==> src/rtl/mem_arb_pkg.sv <==
// Shared types and constants for the icache/dcache memory-port arbiter.
package mem_arb_pkg;

  localparam int unsigned XLEN                 = 32;
  localparam int unsigned STARVE_LIMIT_DEFAULT = 4;

  typedef enum logic [1:0] {
    StIdle = 2'd0,
    StGntI = 2'd1,
    StGntD = 2'd2
  } arb_state_e;

endpackage

==> src/rtl/mem_arbiter.sv <==
// Arbitrates one unified memory port between instruction fetch and load/store traffic.
// Data side wins ties; a bounded streak counter guarantees fetch forward progress.
module mem_arbiter
  import mem_arb_pkg::*;
#(
  parameter int unsigned STARVE_LIMIT = STARVE_LIMIT_DEFAULT
) (
  input  logic            clock,
  input  logic            reset,
  input  logic            icache_en,
  input  logic [XLEN-1:0] icache_addr,
  output logic [XLEN-1:0] icache_data,
  output logic            icache_rdy,
  input  logic            dcache_en,
  input  logic            dcache_wr,
  input  logic [XLEN-1:0] dcache_addr,
  input  logic [XLEN-1:0] dcache_wdata,
  output logic [XLEN-1:0] dcache_rdata,
  output logic            dcache_rdy,
  output logic            mem_en,
  output logic            mem_wr,
  output logic [XLEN-1:0] mem_addr,
  output logic [XLEN-1:0] mem_wdata,
  input  logic [XLEN-1:0] mem_rdata,
  input  logic            mem_rdy
);

  localparam logic [3:0] StreakMax = 4'(STARVE_LIMIT);

  arb_state_e      state_q;
  logic [3:0]      dstreak_q, dstreak_d;
  logic            icache_rdy_q, dcache_rdy_q;
  logic [XLEN-1:0] icache_data_q, dcache_rdata_q;
  logic            mem_en_q, mem_wr_q;
  logic [XLEN-1:0] mem_addr_q, mem_wdata_q;

  logic icache_live, dcache_live;
  logic grant_i, grant_d;

  // A requester still holding en during its own completion cycle must not re-win.
  assign icache_live = icache_en & ~icache_rdy_q;
  assign dcache_live = dcache_en & ~dcache_rdy_q;

  always_comb begin
    grant_i   = 1'b0;
    grant_d   = 1'b0;
    dstreak_d = dstreak_q;
    if (state_q == StIdle) begin
      if (dcache_live && !(icache_live && (dstreak_q == StreakMax))) begin
        grant_d = 1'b1;
      end else if (icache_live) begin
        grant_i = 1'b1;
      end
    end
    if (grant_i) begin
      dstreak_d = 4'd0;
    end else if (grant_d && icache_live && (dstreak_q != StreakMax)) begin
      dstreak_d = dstreak_q + 4'd1;
    end
  end

  always_ff @(posedge clock or posedge reset) begin
    if (reset) begin
      state_q        <= StIdle;
      dstreak_q      <= 4'd0;
      icache_rdy_q   <= 1'b0;
      dcache_rdy_q   <= 1'b0;
      icache_data_q  <= '0;
      dcache_rdata_q <= '0;
      mem_en_q       <= 1'b0;
      mem_wr_q       <= 1'b0;
      mem_addr_q     <= '0;
      mem_wdata_q    <= '0;
    end else begin
      icache_rdy_q <= 1'b0;
      dcache_rdy_q <= 1'b0;
      dstreak_q    <= dstreak_d;
      unique case (state_q)
        StIdle: begin
          if (grant_d) begin
            state_q     <= StGntD;
            mem_en_q    <= 1'b1;
            mem_wr_q    <= dcache_wr;
            mem_addr_q  <= dcache_addr;
            mem_wdata_q <= dcache_wdata;
          end else if (grant_i) begin
            state_q     <= StGntI;
            mem_en_q    <= 1'b1;
            mem_wr_q    <= 1'b0;
            mem_addr_q  <= icache_addr;
            mem_wdata_q <= '0;
          end
        end
        StGntI: begin
          if (mem_rdy) begin
            state_q       <= StIdle;
            mem_en_q      <= 1'b0;
            icache_rdy_q  <= 1'b1;
            icache_data_q <= mem_rdata;
          end
        end
        StGntD: begin
          if (mem_rdy) begin
            state_q      <= StIdle;
            mem_en_q     <= 1'b0;
            dcache_rdy_q <= 1'b1;
            // Stores leave the last load result visible.
            if (!mem_wr_q) begin
              dcache_rdata_q <= mem_rdata;
            end
          end
        end
        default: begin
          state_q  <= StIdle;
          mem_en_q <= 1'b0;
        end
      endcase
    end
  end

  assign icache_data  = icache_data_q;
  assign icache_rdy   = icache_rdy_q;
  assign dcache_rdata = dcache_rdata_q;
  assign dcache_rdy   = dcache_rdy_q;
  assign mem_en       = mem_en_q;
  assign mem_wr       = mem_wr_q;
  assign mem_addr     = mem_addr_q;
  assign mem_wdata    = mem_wdata_q;

endmodule

==> config.mk <==
export PLATFORM = asap7
export DESIGN_NAME = mem_arbiter
export DESIGN_NICKNAME = d
export VERILOG_FILES = /design/src/rtl/mem_arb_pkg.sv /design/src/rtl/mem_arbiter.sv
export SDC_FILE = /design/constraint.sdc
export NUM_CORES = 1
export LEC_CHECK = 0
export BUFFER_PORTS_ARGS = -buffer_cell BUFx4_ASAP7_75t_R
export CAP_MARGIN = 25
export CORE_MARGIN = 1.5
export CORE_UTILIZATION = 46
export CORNER = WC
export DETAILED_ROUTE_END_ITERATION = 12
export PLACE_DENSITY = 0.79
export SETUP_SLACK_MARGIN = 5.0
export SLEW_MARGIN = 20
export SYNTH_ARGS = -nofsm -noshare
export SYNTH_HDL_FRONTEND = slang
export SYNTH_SLANG_ARGS = --single-unit
==> constraint.sdc <==
# times in ps, capacitances in fF
create_clock -name clock -period 670 [get_ports clock]
set_input_delay 67 -clock clock [delete_from_list [all_inputs] [get_ports clock]]
set_output_delay 67 -clock clock [all_outputs]
set_load 10 [all_outputs]
== Word level (Yosys, flattened, before mapping) ==
Index checks and enable logic that the tools add are counted.

* $add $sub $neg: 1
* Eq/ne operators: 6
* Multiplexer cells: 24
* Bitwise operators: 5
* Reductions and logical operators: 13

{| class="wikitable"
|+ Operator list
! operator !! number
|-
| $mux 32 || 4
|-
| $mux 1 || 13
|-
| $mux 4 || 2
|-
| $mux 2 || 3
|-
| $reduce_and 2->1 || 3
|-
| $add 4x1->4 const B || 1
|-
| $eq 4x3->1 const B || 1
|-
| $logic_and 1x1->1 || 4
|-
| $ne 4x3->1 const B || 1
|-
| $pmux 2 s2 || 1
|-
| $reduce_bool 2->1 || 2
|-
| $ne 3x3->1 const B || 1
|-
| $not 1->1 || 3
|-
| $reduce_and 3->1 || 1
|-
| $and 1x1->1 || 2
|-
| $eq 2x1->1 const B || 1
|-
| $eq 2x2->1 const B || 1
|-
| $logic_not 2->1 || 1
|-
| $ne 2x1->1 const B || 1
|-
| $pmux 1 s2 || 1
|-
| $reduce_or 2->1 || 1
|-
| $logic_not 1->1 || 1
|}

* Register bits: 138
* Input port bits: 134
* Output and inout port bits: 132

== Depth between registers and ports, before layout ==
Gate-level depths: netlist of run 1.

* Depth in word-level cells: 11
* Depth in mapped cells: 6

== Worst setup path before layout of run 1 ==
OpenSTA, ideal clock, no wires.

* Kind: reg-to-reg
* Start: register mem_wr_q, in the netlist mem_wr
* End: register dcache_rdata_q[0], in the netlist dcache_rdata[0]
* Arrival: 365.4 ps
* Data required time: 635.9 ps
* Path slack: 270.6 ps
* Stages on the path, launching flop included: 7
* Buffers on the path: 2
* Path through: DFFASRHQNx1 INVx1 OR4x1 BUFx3 BUFx2 NAND2x1 OA21x2

* Word-level cells in the longest chain between the ends: 2

{| class="wikitable"
|+ Ends and longest elaborated chain
! what !! line !! RTL
|-
| from (decl) || mem_arbiter.sv:34 || <nowiki>logic mem_en_q, mem_wr_q;</nowiki>
|-
| from (signal assigned) || mem_arbiter.sv:83 || <nowiki>mem_wr_q <= dcache_wr;</nowiki>
|-
| $not 1->1 (no source line) || -- ||
|-
| $reduce_and 3->1 (no source line) || -- ||
|-
| to (signal assigned) || mem_arbiter.sv:109 || <nowiki>dcache_rdata_q <= mem_rdata;</nowiki>
|-
| to (decl) || mem_arbiter.sv:33 || <nowiki>logic [XLEN-1:0] icache_data_q, dcache_rdata_q;</nowiki>
|}

No other way between the ends.
A chain may end at the register's enable or synchronous reset.

== Final worst setup path of run 1 ==
* Start: register state_q[1]
* End: register mem_addr_q[21], in the netlist mem_addr[21]

* Word-level cells in the longest chain between the ends: 4
* Elaborated cells on any way between the ends: 6
* Those cells by class: 3 x mux; 3 x reduce/logical

{| class="wikitable"
|+ Ends and longest elaborated chain
! what !! line !! RTL
|-
| from (decl) || mem_arbiter.sv:30 || <nowiki>arb_state_e state_q;</nowiki>
|-
| from (signal assigned) || mem_arbiter.sv:64 || <nowiki>state_q <= StIdle;</nowiki>
|-
| from (signal assigned) || mem_arbiter.sv:81 || <nowiki>state_q <= StGntD;</nowiki>
|-
| from (signal assigned) || mem_arbiter.sv:87 || <nowiki>state_q <= StGntI;</nowiki>
|-
| $logic_not 2->1 * || mem_arbiter.sv:48, mem_arbiter.sv:78 ||
|-
| $mux 1 || mem_arbiter.sv:48 || <nowiki>if (state_q == StIdle) begin</nowiki>
|-
| $reduce_bool 2->1 (no source line) || -- ||
|-
| $reduce_and 2->1 (no source line) || -- ||
|-
| to (signal assigned) || mem_arbiter.sv:84 || <nowiki>mem_addr_q <= dcache_addr;</nowiki>
|-
| to (signal assigned) || mem_arbiter.sv:90 || <nowiki>mem_addr_q <= icache_addr;</nowiki>
|-
| to (decl) || mem_arbiter.sv:35 || <nowiki>logic [XLEN-1:0] mem_addr_q, mem_wdata_q;</nowiki>
|}

Every way passes the cells marked *; elsewhere a longest branch is shown, timed or not.

==> results of run 1 <==
[layout make-up]
type | count | area [sq um] | share of cell area [%]
sequential | 138 | 52.3 | 38.6
timing repair buffer | 405 | 37.9 | 28.0
multi-input combinational | 225 | 24.9 | 18.4
clock buffer | 24 | 4.51 | 3.32
tie | 138 | 6.04 | 4.45
tap | 100 | 2.92 | 2.15
inverter | 141 | 6.24 | 4.60
clock inverter | 8 | 0.671 | 0.495
[layout by cell type (no fill, tap or decap), drive strengths merged]
| master | Yosys | layout |
|---|---|---|
| AND2 | 1 | 1 |
| AND3 | 2 | 2 |
| AND4 | 2 | 2 |
| AO21 | 2 | 2 |
| AO221 | 1 | 1 |
| AO222 | 31 | 31 |
| AO32 | 34 | 34 |
| BUF | 68 | 429 |
| DFFASRHQN | 138 | 138 |
| INV | 141 | 149 |
| MAJ | 1 | 1 |
| NAND2 | 37 | 37 |
| NOR2 | 6 | 6 |
| OA21 | 66 | 66 |
| OAI21 | 1 | 1 |
| OR2 | 33 | 33 |
| OR3 | 1 | 1 |
| OR4 | 2 | 2 |
| OR5 | 2 | 2 |
| TIEHI | 1 | 138 |
| XNOR2 | 3 | 3 |
[registers in the layout, indices dropped and copies added (netlist names)]
register / cells
mem_addr: 32
dcache_rdy: 1
icache_data: 32
mem_en: 1
state_q: 2
mem_wdata: 32
dcache_rdata: 32
dstreak_q: 4
mem_wr: 1
icache_rdy: 1
[per-stage QoR]
| stage | utilization [%] | total power [W] | std cells |
|---|---|---|---|
| global route | 72.6 | 0.00140 | 1179 |
| CTS | 72.2 | 0.00136 | 1175 |
| global placement | 64.4 | 0.00113 | 1014 |
| finish | 72.6 | 0.00136 | 1179 |
| floorplan | - | 0.000969 | 710 |
| detailed placement | 64.4 | 0.00114 | 1014 |
[worst register-to-register path, stage delays in order (launching register included)]
cell and delay, ps:
DFFASRHQNx1 114, NAND2x1 52, AO21x2 116, BUFx6f 77, AO222x2 59, BUFx2 29
[logic make-up (layout without fill, tap and decap cells)]
family                     count (synthesis)  in the layout  share of synthesized area (%)
buffers and inverters                    209            578                           12.9
DFF                                      138            138                           59.0
AOI/OAI and AO/OA                        135            135                           18.7
and+or+nand+nor                           86             86                           8.74
xor gates and xnor gates                   3              3                          0.542
adders and majority gates                  1              1                          0.148
other                                      1            138                         0.0493
[synthesized netlist by cell type (all sizes together)]
| master | count | area (sq um) |
|---|---|---|
| AND2 | 1 | 0.146 |
| AO32 | 34 | 3.97 |
| AO221 | 1 | 0.146 |
| NAND2 | 37 | 3.30 |
| AO222 | 31 | 5.42 |
| AND3 | 2 | 0.175 |
| OA21 | 66 | 6.74 |
| OR4 | 2 | 0.204 |
| AND4 | 2 | 0.204 |
| AO21 | 2 | 0.175 |
| NOR2 | 6 | 0.525 |
| MAJ | 1 | 0.131 |
| OAI21 | 1 | 0.117 |
| XNOR2 | 3 | 0.481 |
| DFFASRHQN | 138 | 52.3 |
| BUF | 68 | 5.28 |
| OR2 | 33 | 2.89 |
| INV | 141 | 6.17 |
| TIEHI | 1 | 0.0437 |
| OR3 | 1 | 0.0875 |
| OR5 | 2 | 0.233 |
[worst paths after layout]
path / startpoint / end / slack, ps / cells past startpoint
min: mem_rdy / dcache_rdy / 14 / 3
max reg2reg: state_q[1] / mem_addr[21] / 189 / 5
min reg2reg: mem_en / mem_en / 83 / 1
max: state_q[1] / mem_addr[21] / 189 / 5
max in group asynchronous: reset / mem_addr[14] / 409 / 7
min in group asynchronous: reset / dcache_rdata[10] / 20 / 4
[power groups by stage]
stage,combinational [W],clock [W],sequential (W)
final,0.000814,0.000188,0.000361
after global placement,0.000770,0,0.000363
after CTS,0.000812,0.000189,0.000360
after global routing,0.000839,0.000197,0.000365
after detailed placement,0.000774,0,0.000363
after floorplan,0.000609,0,0.000359
[metal layers]
layer  global-route usage [%]  vias up  wire [um]  share of wire, %
M1                          -     2684          -                 -
M7                          0        -          0                 0
M5                       3.93        2        140               5.7
M4                       6.21      131        405                17
M3                       19.1      656       1090                45
M6                          0        0          0                 0
M2                       22.2     3947        810                33
[timing repair]
item                                   4_1_cts  5_1_grt
hold buffers                               129        2
endpoints found under the hold margin       98       22
gates resized for setup                      0        0
setup buffers                                0        0
==> impl_metrics.env, run 1 <==
export IMPL_drive_gt1_share_pct=53.4
export IMPL_fp_dieH_um=16.9
export IMPL_gp_congestion=0.563
export IMPL_status="finished clean"
export IMPL_end_kind="flop"
export IMPL_fmax_mhz=2080
export IMPL_cellInternalPower_w=0.000742
export IMPL_p_sw_w=0.000619
export IMPL_core_sq_um=187
export IMPL_slew_headroom_pct=22.6
export IMPL_cts_tree="built"
export IMPL_syn_area_sq_um=88.7
export IMPL_crit_chain="NAND2x1, AO21x2, BUFx6f, AO222x2, BUFx2"
export IMPL_grt_pass1_wl_mm=3.75
export IMPL_critPathMaxStageDelay_ps=116
export IMPL_cts_buffer_depth=2
export IMPL_worst_setup_path_start_kind="flop"
export IMPL_worst_pin_slew_ps=248
export IMPL_synthCells=573
export IMPL_worst_path_max_delay_cell="AO21x2"
export IMPL_crit_required_ps=757
export IMPL_rows=50
export IMPL_placed_cell_area_sq_um=120
export IMPL_dp_slack_ps=230
export IMPL_first_pass_iters=4
export IMPL_final_nets=1200
export IMPL_critical_path_top_delay_family="compound AO/OA/AOI/OAI gates"
export IMPL_cts_clk_slew_worst_paths_ps=22
export IMPL_hold_violations=0
export IMPL_drtAntennaViolNets=0
export IMPL_synth_cell_types=24
export IMPL_setup_ws_ps=189
export IMPL_vdd_drop_max_mv=3.25
export IMPL_period_minus_slack_ps=481
export IMPL_htreeDepth=4
export IMPL_finalSetupViolations=0
export IMPL_cp_arrival_ps=568
export IMPL_vias=7420
export IMPL_pwr_share_clk_pct=13.8
export IMPL_post_route_drc_count=0
export IMPL_initial_utilization_pct=47.5
export IMPL_avgSynthCellArea_sq_um=0.155
export IMPL_clock_skew_ps=7.68
export IMPL_worstPathMaxFanout=38
export IMPL_final_area_sq_um=136
export IMPL_drt_iter0_drc=184
export IMPL_yosys_warnings=1
export IMPL_grt_max_degree=81
export IMPL_clkLatencyLatePin_ps=122
export IMPL_p_leak_nw=1410
export IMPL_vias_per_cell=6.29
export IMPL_crit_buf_inv=2
export IMPL_hpwl_mm=1.70
export IMPL_fillers=845
export IMPL_maxCapViolations=0
export IMPL_tns_ps=0
export IMPL_yosys_register_bits=138
export IMPL_antenna_cells=0
export IMPL_die_w_um=16.9
export IMPL_hold_ws_ps=13.7
export IMPL_wl_per_cell_um=2.08
export IMPL_sw_frac_of_total_pct=45.4
export IMPL_numCtsBuffers=17
export IMPL_finalCritPeriodShare_pct=71.7
export IMPL_power_frac_comb_pct=59.7
export IMPL_root_buffer="BUFx4"
export IMPL_power_density_nw_per_um2=10100
export IMPL_io_pins=266
export IMPL_die_area_sq_um=285
export IMPL_worstHoldPathType="in -> reg"
export IMPL_portBuffers=265
export IMPL_seqPwrFrac_pct=26.5
export IMPL_slew_violations=0
export IMPL_syn2layout_area_growth_pct=52.7
export IMPL_cts_sinks=138
export IMPL_grt_pass1_vias=6922
export IMPL_grtUsageTotal_pct=10.4
export IMPL_grt_overflow=0
export IMPL_wirelength_mm=2.45
export IMPL_critPathKind="reg -> reg"
export IMPL_rsz0062_at_grt="false"
export IMPL_synth_seq_area_share_pct=59.0
Note: power is estimated with default switching activity, not from simulation.
==> run 2: changes to the inputs <==
ABC_AREA = 1   (was not set)
CORE_UTILIZATION = 48   (was 46)
clock period = 430 ps   (was 670 ps; I/O delays follow)
==> run 2 against run 1 <==
Against the previous run: global-route usage grew 0.57 points; clock skew grew 0.99 ps; clock power grew 51%; non-clock buffer count grew 93; count of clock-buffer cells in the layout shrank 6; critical path depth grew 3; die area grew 12%; combinational power grew 76%; synthesized cell count grew 42%; synthesized area grew 20%; critical endpoint is now mem_wdata[24]; utilization grew 2.3 points; routed wire length grew 16%.
==> impl_metrics.env, run 2 <==
export IMPL_status="finished clean"
export IMPL_synth_top_area_share_pct=49.1
export IMPL_wl_per_cell_um=1.85
export IMPL_synthCells=813
export IMPL_vias_per_cell=5.79
export IMPL_cp_startpoint="dstreak_q[2]"
export IMPL_core_sq_um=217
export IMPL_die_area_sq_um=320
export IMPL_mostFrequentLayoutCell="BUFx4"
export IMPL_fin_cells=1542
export IMPL_syn2layout_area_growth_pct=52.4
export IMPL_worstHoldPathType="in -> reg"
export IMPL_grt_max_degree=52
export IMPL_htreeDepth=4
export IMPL_vias=8927
export IMPL_yosys_warnings=1
export IMPL_maxCapViolations=0
export IMPL_gp_congestion=0.554
export IMPL_yosysMostFrequentCell="INVx1"
export IMPL_synthArstFlopShare_pct=100
export IMPL_avgSynthCellArea_sq_um=0.131
export IMPL_m2_usage_pct=23.2
export IMPL_cts_tree="built"
export IMPL_period_minus_slack_ps=410
export IMPL_cp_endpoint="mem_wdata[24]"
export IMPL_root_buffer="BUFx4"
export IMPL_cts_buffer_depth=2
export IMPL_p_leak_nw=1690
export IMPL_first_pass_iters=4
export IMPL_placed_cell_area_sq_um=142
export IMPL_fmax_mhz=2440
export IMPL_netlist_top_cells_area="DFFASRHQNx1 49%, NAND2x1 11%, INVx1 8.5%"
export IMPL_hold_violations=0
export IMPL_multi_input_area_sq_um=41.5
export IMPL_critPathKind="reg -> reg"
export IMPL_final_cell_mix="267 x BUFx4, 214 x BUFx2, 205 x INVx1, 138 x DFFASRHQNx1, 138 x TIEHIx1"
export IMPL_tns_ps=0
export IMPL_clkLatencyLatePin_ps=123
export IMPL_io_pins=266
export IMPL_synth_seq_area_share_pct=49.1
export IMPL_dp_cells=1307
export IMPL_rsz0062_at_grt="false"
export IMPL_cts_clk_slew_worst_paths_ps=25
export IMPL_r2r_end="mem_wdata[24]"
export IMPL_syn_area_sq_um=107
export IMPL_slew_violations=0
export IMPL_cts_sinks=138
export IMPL_worst_pin_slew_ps=170
export IMPL_grtUsageTotal_pct=10.9
export IMPL_post_route_drc_count=0
export IMPL_hp_start="mem_rdata[13]"
export IMPL_drt_iter0_drc=151
export IMPL_worst_setup_path_start_kind="flop"
export IMPL_synthFlopType="DFFASRHQNx1"
export IMPL_rows=54
export IMPL_final_nets=1555
export IMPL_grt_busiest_layer="M2"
export IMPL_drtAntennaViolNets=0
export IMPL_wirelength_mm=2.85
export IMPL_end_kind="flop"
export IMPL_crit_required_ps=515
export IMPL_final_area_sq_um=162
export IMPL_initial_utilization_pct=49.2
export IMPL_ys_top_cells_by_count="206 x INVx1, 138 x DFFASRHQNx1, 137 x NAND2x1, 71 x NOR2x1, 67 x AO21x1"
export IMPL_drive_gt1_share_pct=37.5
export IMPL_power_density_nw_per_um2=13900
export IMPL_clock_skew_ps=8.67
export IMPL_hpwl_mm=2.01
export IMPL_finalCritPeriodShare_pct=95.3
export IMPL_vdd_drop_max_mv=6.36
export IMPL_reg2reg_depth=8
export IMPL_use_m4_pct=4.79
export IMPL_cp_arrival_ps=495
export IMPL_grtUsagem3_pct=22.2
export IMPL_grt_overflow=0
export IMPL_r2r_setup_slack_ps=20
export IMPL_r2r_start="dstreak_q[2]"
export IMPL_grt_pass1_vias=8783
export IMPL_worstPathMaxFanout=37
export IMPL_finalSetupViolations=0
export IMPL_antenna_cells=0
export IMPL_fillers=1028
export IMPL_fp_dieH_um=17.9
export IMPL_portBuffers=265
export IMPL_regArea_sq_um=52.3
export IMPL_synth_cell_types=21
export IMPL_grt_pass1_wl_mm=4.56
export IMPL_yosysTopAreaCell="DFFASRHQNx1"
export IMPL_yosys_register_bits=138
export IMPL_die_w_um=17.9
export IMPL_numCtsBuffers=17
export IMPL_slew_headroom_pct=47.0
## run 2: kinds of logic (layout without fill, tap and decap cells)
group                     after synthesis  in the layout  synth area share, %
AOI/OAI and AO/OA                     142            142                 13.7
xor gates and xnor gates                1              1                0.151
buffers and inverters                 253            737                 12.0
DFF                                   138            138                 49.1
other                                   1            138               0.0411
and+or+nand+nor                       278            278                 25.0
## run 2: final cells by class
| class | instances | share of cell area, % |
|---|---|---|
| clock inverter | 14 | 1.01 |
| inverter | 207 | 5.63 |
| sequential | 138 | 32.2 |
| tap | 108 | 1.94 |
| timing repair buffer | 498 | 27.7 |
| tie | 138 | 3.72 |
| multi-input combinational | 421 | 25.6 |
| clock buffer | 18 | 2.18 |
## run 2: per-layer routing
metal / vias to the layer above / wire [um]
M3: 646 / 1390
M4: 159 / 371
M6: 0 / 0
M7: - / 0
M2: 4638 / 946
M1: 3484 / -
M5: 0 / 147
## run 2: critical path, stage by stage, from the launching register on
cell	delay, ps
DFFASRHQNx1	105
INVx1	26
NAND2x1	18
NOR2x1	19
AOI21x1	35
AOI21x1	42
BUFx10	67
NAND2x1	29
OAI21x1	18
## run 2: what timing repair did
action,CTS,global route
setup endpoints to repair,0,38
setup buffers,0,1
hold buffers,199,3
endpoints found under the hold margin,180,3
gates resized for setup,0,4
## run 2: worst min path at each step
stage / slack [ps] / cells after the start / end
global route: 0.1 / 4 / dcache_rdata[17]
floorplan: 48 / 2 / mem_wdata[10]
CTS: 4 / 4 / dcache_rdata[13]
finish: 6 / 4 / dcache_rdata[13]
detailed placement: 84 / 1 / mem_en
global placement: 83 / 1 / mem_en
## run 2: report_power, final
| group | internal, W | switching (W) |
|---|---|---|
| logic | 0.000463 | 0.000965 |
| registers | 0.000484 | 0.0000602 |
| clock network | 0.000150 | 0.000133 |
## run 2: stage by stage
stage	utilization (%)	hold WS, ps	setup WS (ps)	total power (W)
after floorplan	-	47.6	5.81	0.00162
after global placement	65.7	83.2	30.8	0.00194
after detailed placement	65.7	83.9	22.4	0.00195
after CTS	74.8	4.05	16.0	0.00226
after global routing	75.0	0.108	4.89	0.00233
final	75.0	5.75	20.1	0.00226
==> run 3: changes to the inputs <==
ABC_AREA = 0   (was 1)
CORE_UTILIZATION = 46   (was 48)
TNS_END_PERCENT = 100   (was not set)
==> run 3 against run 2 <==
Against the previous run: total power is 4.2% lower; worst setup slack got worse by 2.1 ps; routed wire length shrank 2.2%; combinational power is 9% lower; global-route usage is 0.055 points lower; final cell count is 14% lower; non-clock buffer count increased by 47; utilization is 3.1 points higher; register-to-register slack lost 2 ps; first-iteration DRC count increased by 17%; critical path type unchanged.
==> impl_metrics.env, run 3 (synthesis gave the netlist of run 1 again) <==
export IMPL_regArea_sq_um=52.3
export IMPL_antenna_cells=0
export IMPL_maxCapViolations=0
export IMPL_r2r_end="mem_addr[6]"
export IMPL_status="finished clean"
export IMPL_cp_arrival_ps=523
export IMPL_grt_max_degree=52
export IMPL_power_density_nw_per_um2=14800
export IMPL_slew_headroom_pct=51.5
export IMPL_vias_per_cell=6.18
export IMPL_numCtsBuffers=17
export IMPL_grtUsagem3_pct=20.7
export IMPL_finalCritPeriodShare_pct=95.8
export IMPL_end_kind="flop"
export IMPL_m2_usage_pct=23.7
export IMPL_dp_cells=1026
export IMPL_tns_ps=0
export IMPL_grtUsageTotal_pct=10.9
export IMPL_worst_setup_path_start_kind="flop"
export IMPL_route_m3_wl_mm=1.35
export IMPL_hold_violations=0
export IMPL_p_leak_nw=1550
export IMPL_drtAntennaViolNets=0
export IMPL_multi_input_area_sq_um=24.9
export IMPL_wl_m2_um=878
export IMPL_final_cell_mix="270 x BUFx2, 266 x BUFx4, 139 x INVx1, 138 x DFFASRHQNx1, 138 x TIEHIx1"
export IMPL_rows=50
export IMPL_cts_sinks=138
export IMPL_first_pass_iters=4
export IMPL_fp_dieH_um=16.9
export IMPL_grt_overflow=0
export IMPL_crit_chain="NAND2x2, OR5x1, AND2x4, AO222x2, BUFx2"
export IMPL_worstPathMaxFanout=31
export IMPL_rsz0062_at_grt="false"
export IMPL_use_m4_pct=5.63
export IMPL_reg2reg_depth=5
export IMPL_min_to="mem_addr[28]"
export IMPL_die_area_sq_um=285
export IMPL_gp_congestion=0.566
export IMPL_cts_clk_slew_worst_paths_ps=22
export IMPL_vdd_drop_max_mv=4.23
export IMPL_fin_cells=1319
export IMPL_critPathKind="reg -> reg"
export IMPL_drive_gt1_share_pct=58.7
export IMPL_portBuffers=265
export IMPL_wl_per_cell_um=2.11
export IMPL_crit_buf_inv=1
export IMPL_clock_skew_ps=7.88
export IMPL_vias=8158
export IMPL_die_w_um=16.9
export IMPL_slew_violations=0
export IMPL_grt_pass1_wl_mm=3.96
export IMPL_grt_busiest_layer="M2"
export IMPL_clkLatencyLatePin_ps=122
export IMPL_worst_pin_slew_ps=155
export IMPL_drt_iter0_drc=177
export IMPL_crit_required_ps=541
export IMPL_r2r_start="icache_rdy"
export IMPL_final_area_sq_um=146
export IMPL_wirelength_mm=2.79
export IMPL_wl_m4_um=422
export IMPL_hp_start="icache_addr[28]"
export IMPL_htreeDepth=4
export IMPL_mostFrequentLayoutCell="BUFx2"
export IMPL_final_nets=1340
export IMPL_finalSetupViolations=0
export IMPL_worstHoldPathType="in -> reg"
export IMPL_worst_path_max_delay_cell="DFFASRHQNx1"
export IMPL_placed_cell_area_sq_um=121
export IMPL_io_pins=266
export IMPL_root_buffer="BUFx4"
export IMPL_fillers=750
export IMPL_critPathMaxStageDelay_ps=104
export IMPL_initial_utilization_pct=47.5
export IMPL_cts_tree="built"
export IMPL_r2r_setup_slack_ps=18
export IMPL_critical_path_top_delay_family="simple AND/OR/NAND/NOR gates"
export IMPL_fmax_mhz=2430
export IMPL_post_route_drc_count=0
export IMPL_core_sq_um=187
export IMPL_grt_pass1_vias=7438
export IMPL_hpwl_mm=1.75
export IMPL_cts_buffer_depth=2
export IMPL_min_path_cells=3
export IMPL_syn2layout_area_growth_pct=64.2
export IMPL_period_minus_slack_ps=412
[run 3: per-layer routing]
| metal | part of all wire [%] | vias up |
|---|---|---|
| M7 | 0.036 | - |
| M6 | 0.036 | 2 |
| M5 | 4.8 | 2 |
| M4 | 15 | 133 |
| M3 | 48 | 761 |
| M2 | 31 | 4296 |
| M1 | - | 2964 |
[run 3: worst reg2reg max path, stage by stage, from the launching register on]
cell and delay, ps:
DFFASRHQNx1 104, NAND2x2 25, OR5x1 88, AND2x4 61, AO222x2 91, BUFx2 33
[run 3: stage by stage]
stage | setup WS, ps | hold slack (ps) | utilization (%) | total power [W]
2_1_floorplan | 30.6 | 45.8 | - | 0.00151
3_3_place_gp | 45.3 | 83.3 | 65.0 | 0.00177
3_5_place_dp | 41.0 | 83.9 | 65.0 | 0.00178
4_1_cts | 28.2 | -29.3 | 76.2 | 0.00214
5_1_grt | 11.8 | 0.638 | 78.1 | 0.00222
6_report | 18.0 | 8.59 | 78.1 | 0.00216
[run 3: what timing repair did]
item / CTS / global route
hold buffers: 214 / 46
setup endpoints to repair: 0 / 3
setup buffers: 0 / 1
hold endpoints to repair: 180 / 31
resized for setup: 0 / 0
[run 3: worst max path at each step]
stage                          start               to  slack, ps  cells after the start
after floorplan               mem_wr  dcache_rdata[0]         31                      6
after global placement    icache_rdy     mem_addr[31]         45                      5
after detailed placement  state_q[0]  dcache_rdata[4]         41                      5
after CTS                 state_q[0]      mem_addr[4]         28                      5
after global routing      icache_rdy      mem_addr[6]         12                      5
final                     icache_rdy      mem_addr[6]         18                      5
[run 3: layout make-up]
cell class,count,area share [%]
clock buffers,24,3.17
clock inverters,8,0.470
inverters,141,4.28
multi-input cells,225,17.1
flip-flops and latches,138,35.9
well taps,100,2.00
tie cells,138,4.14
repair buffers,545,32.9
[run 3: report_power, final]
group	internal, W	leakage (nW)	switching, W
Clock	0.000179	105	0.000118
Sequential	0.000501	337	0.0000621
Combinational	0.000498	1110	0.000803
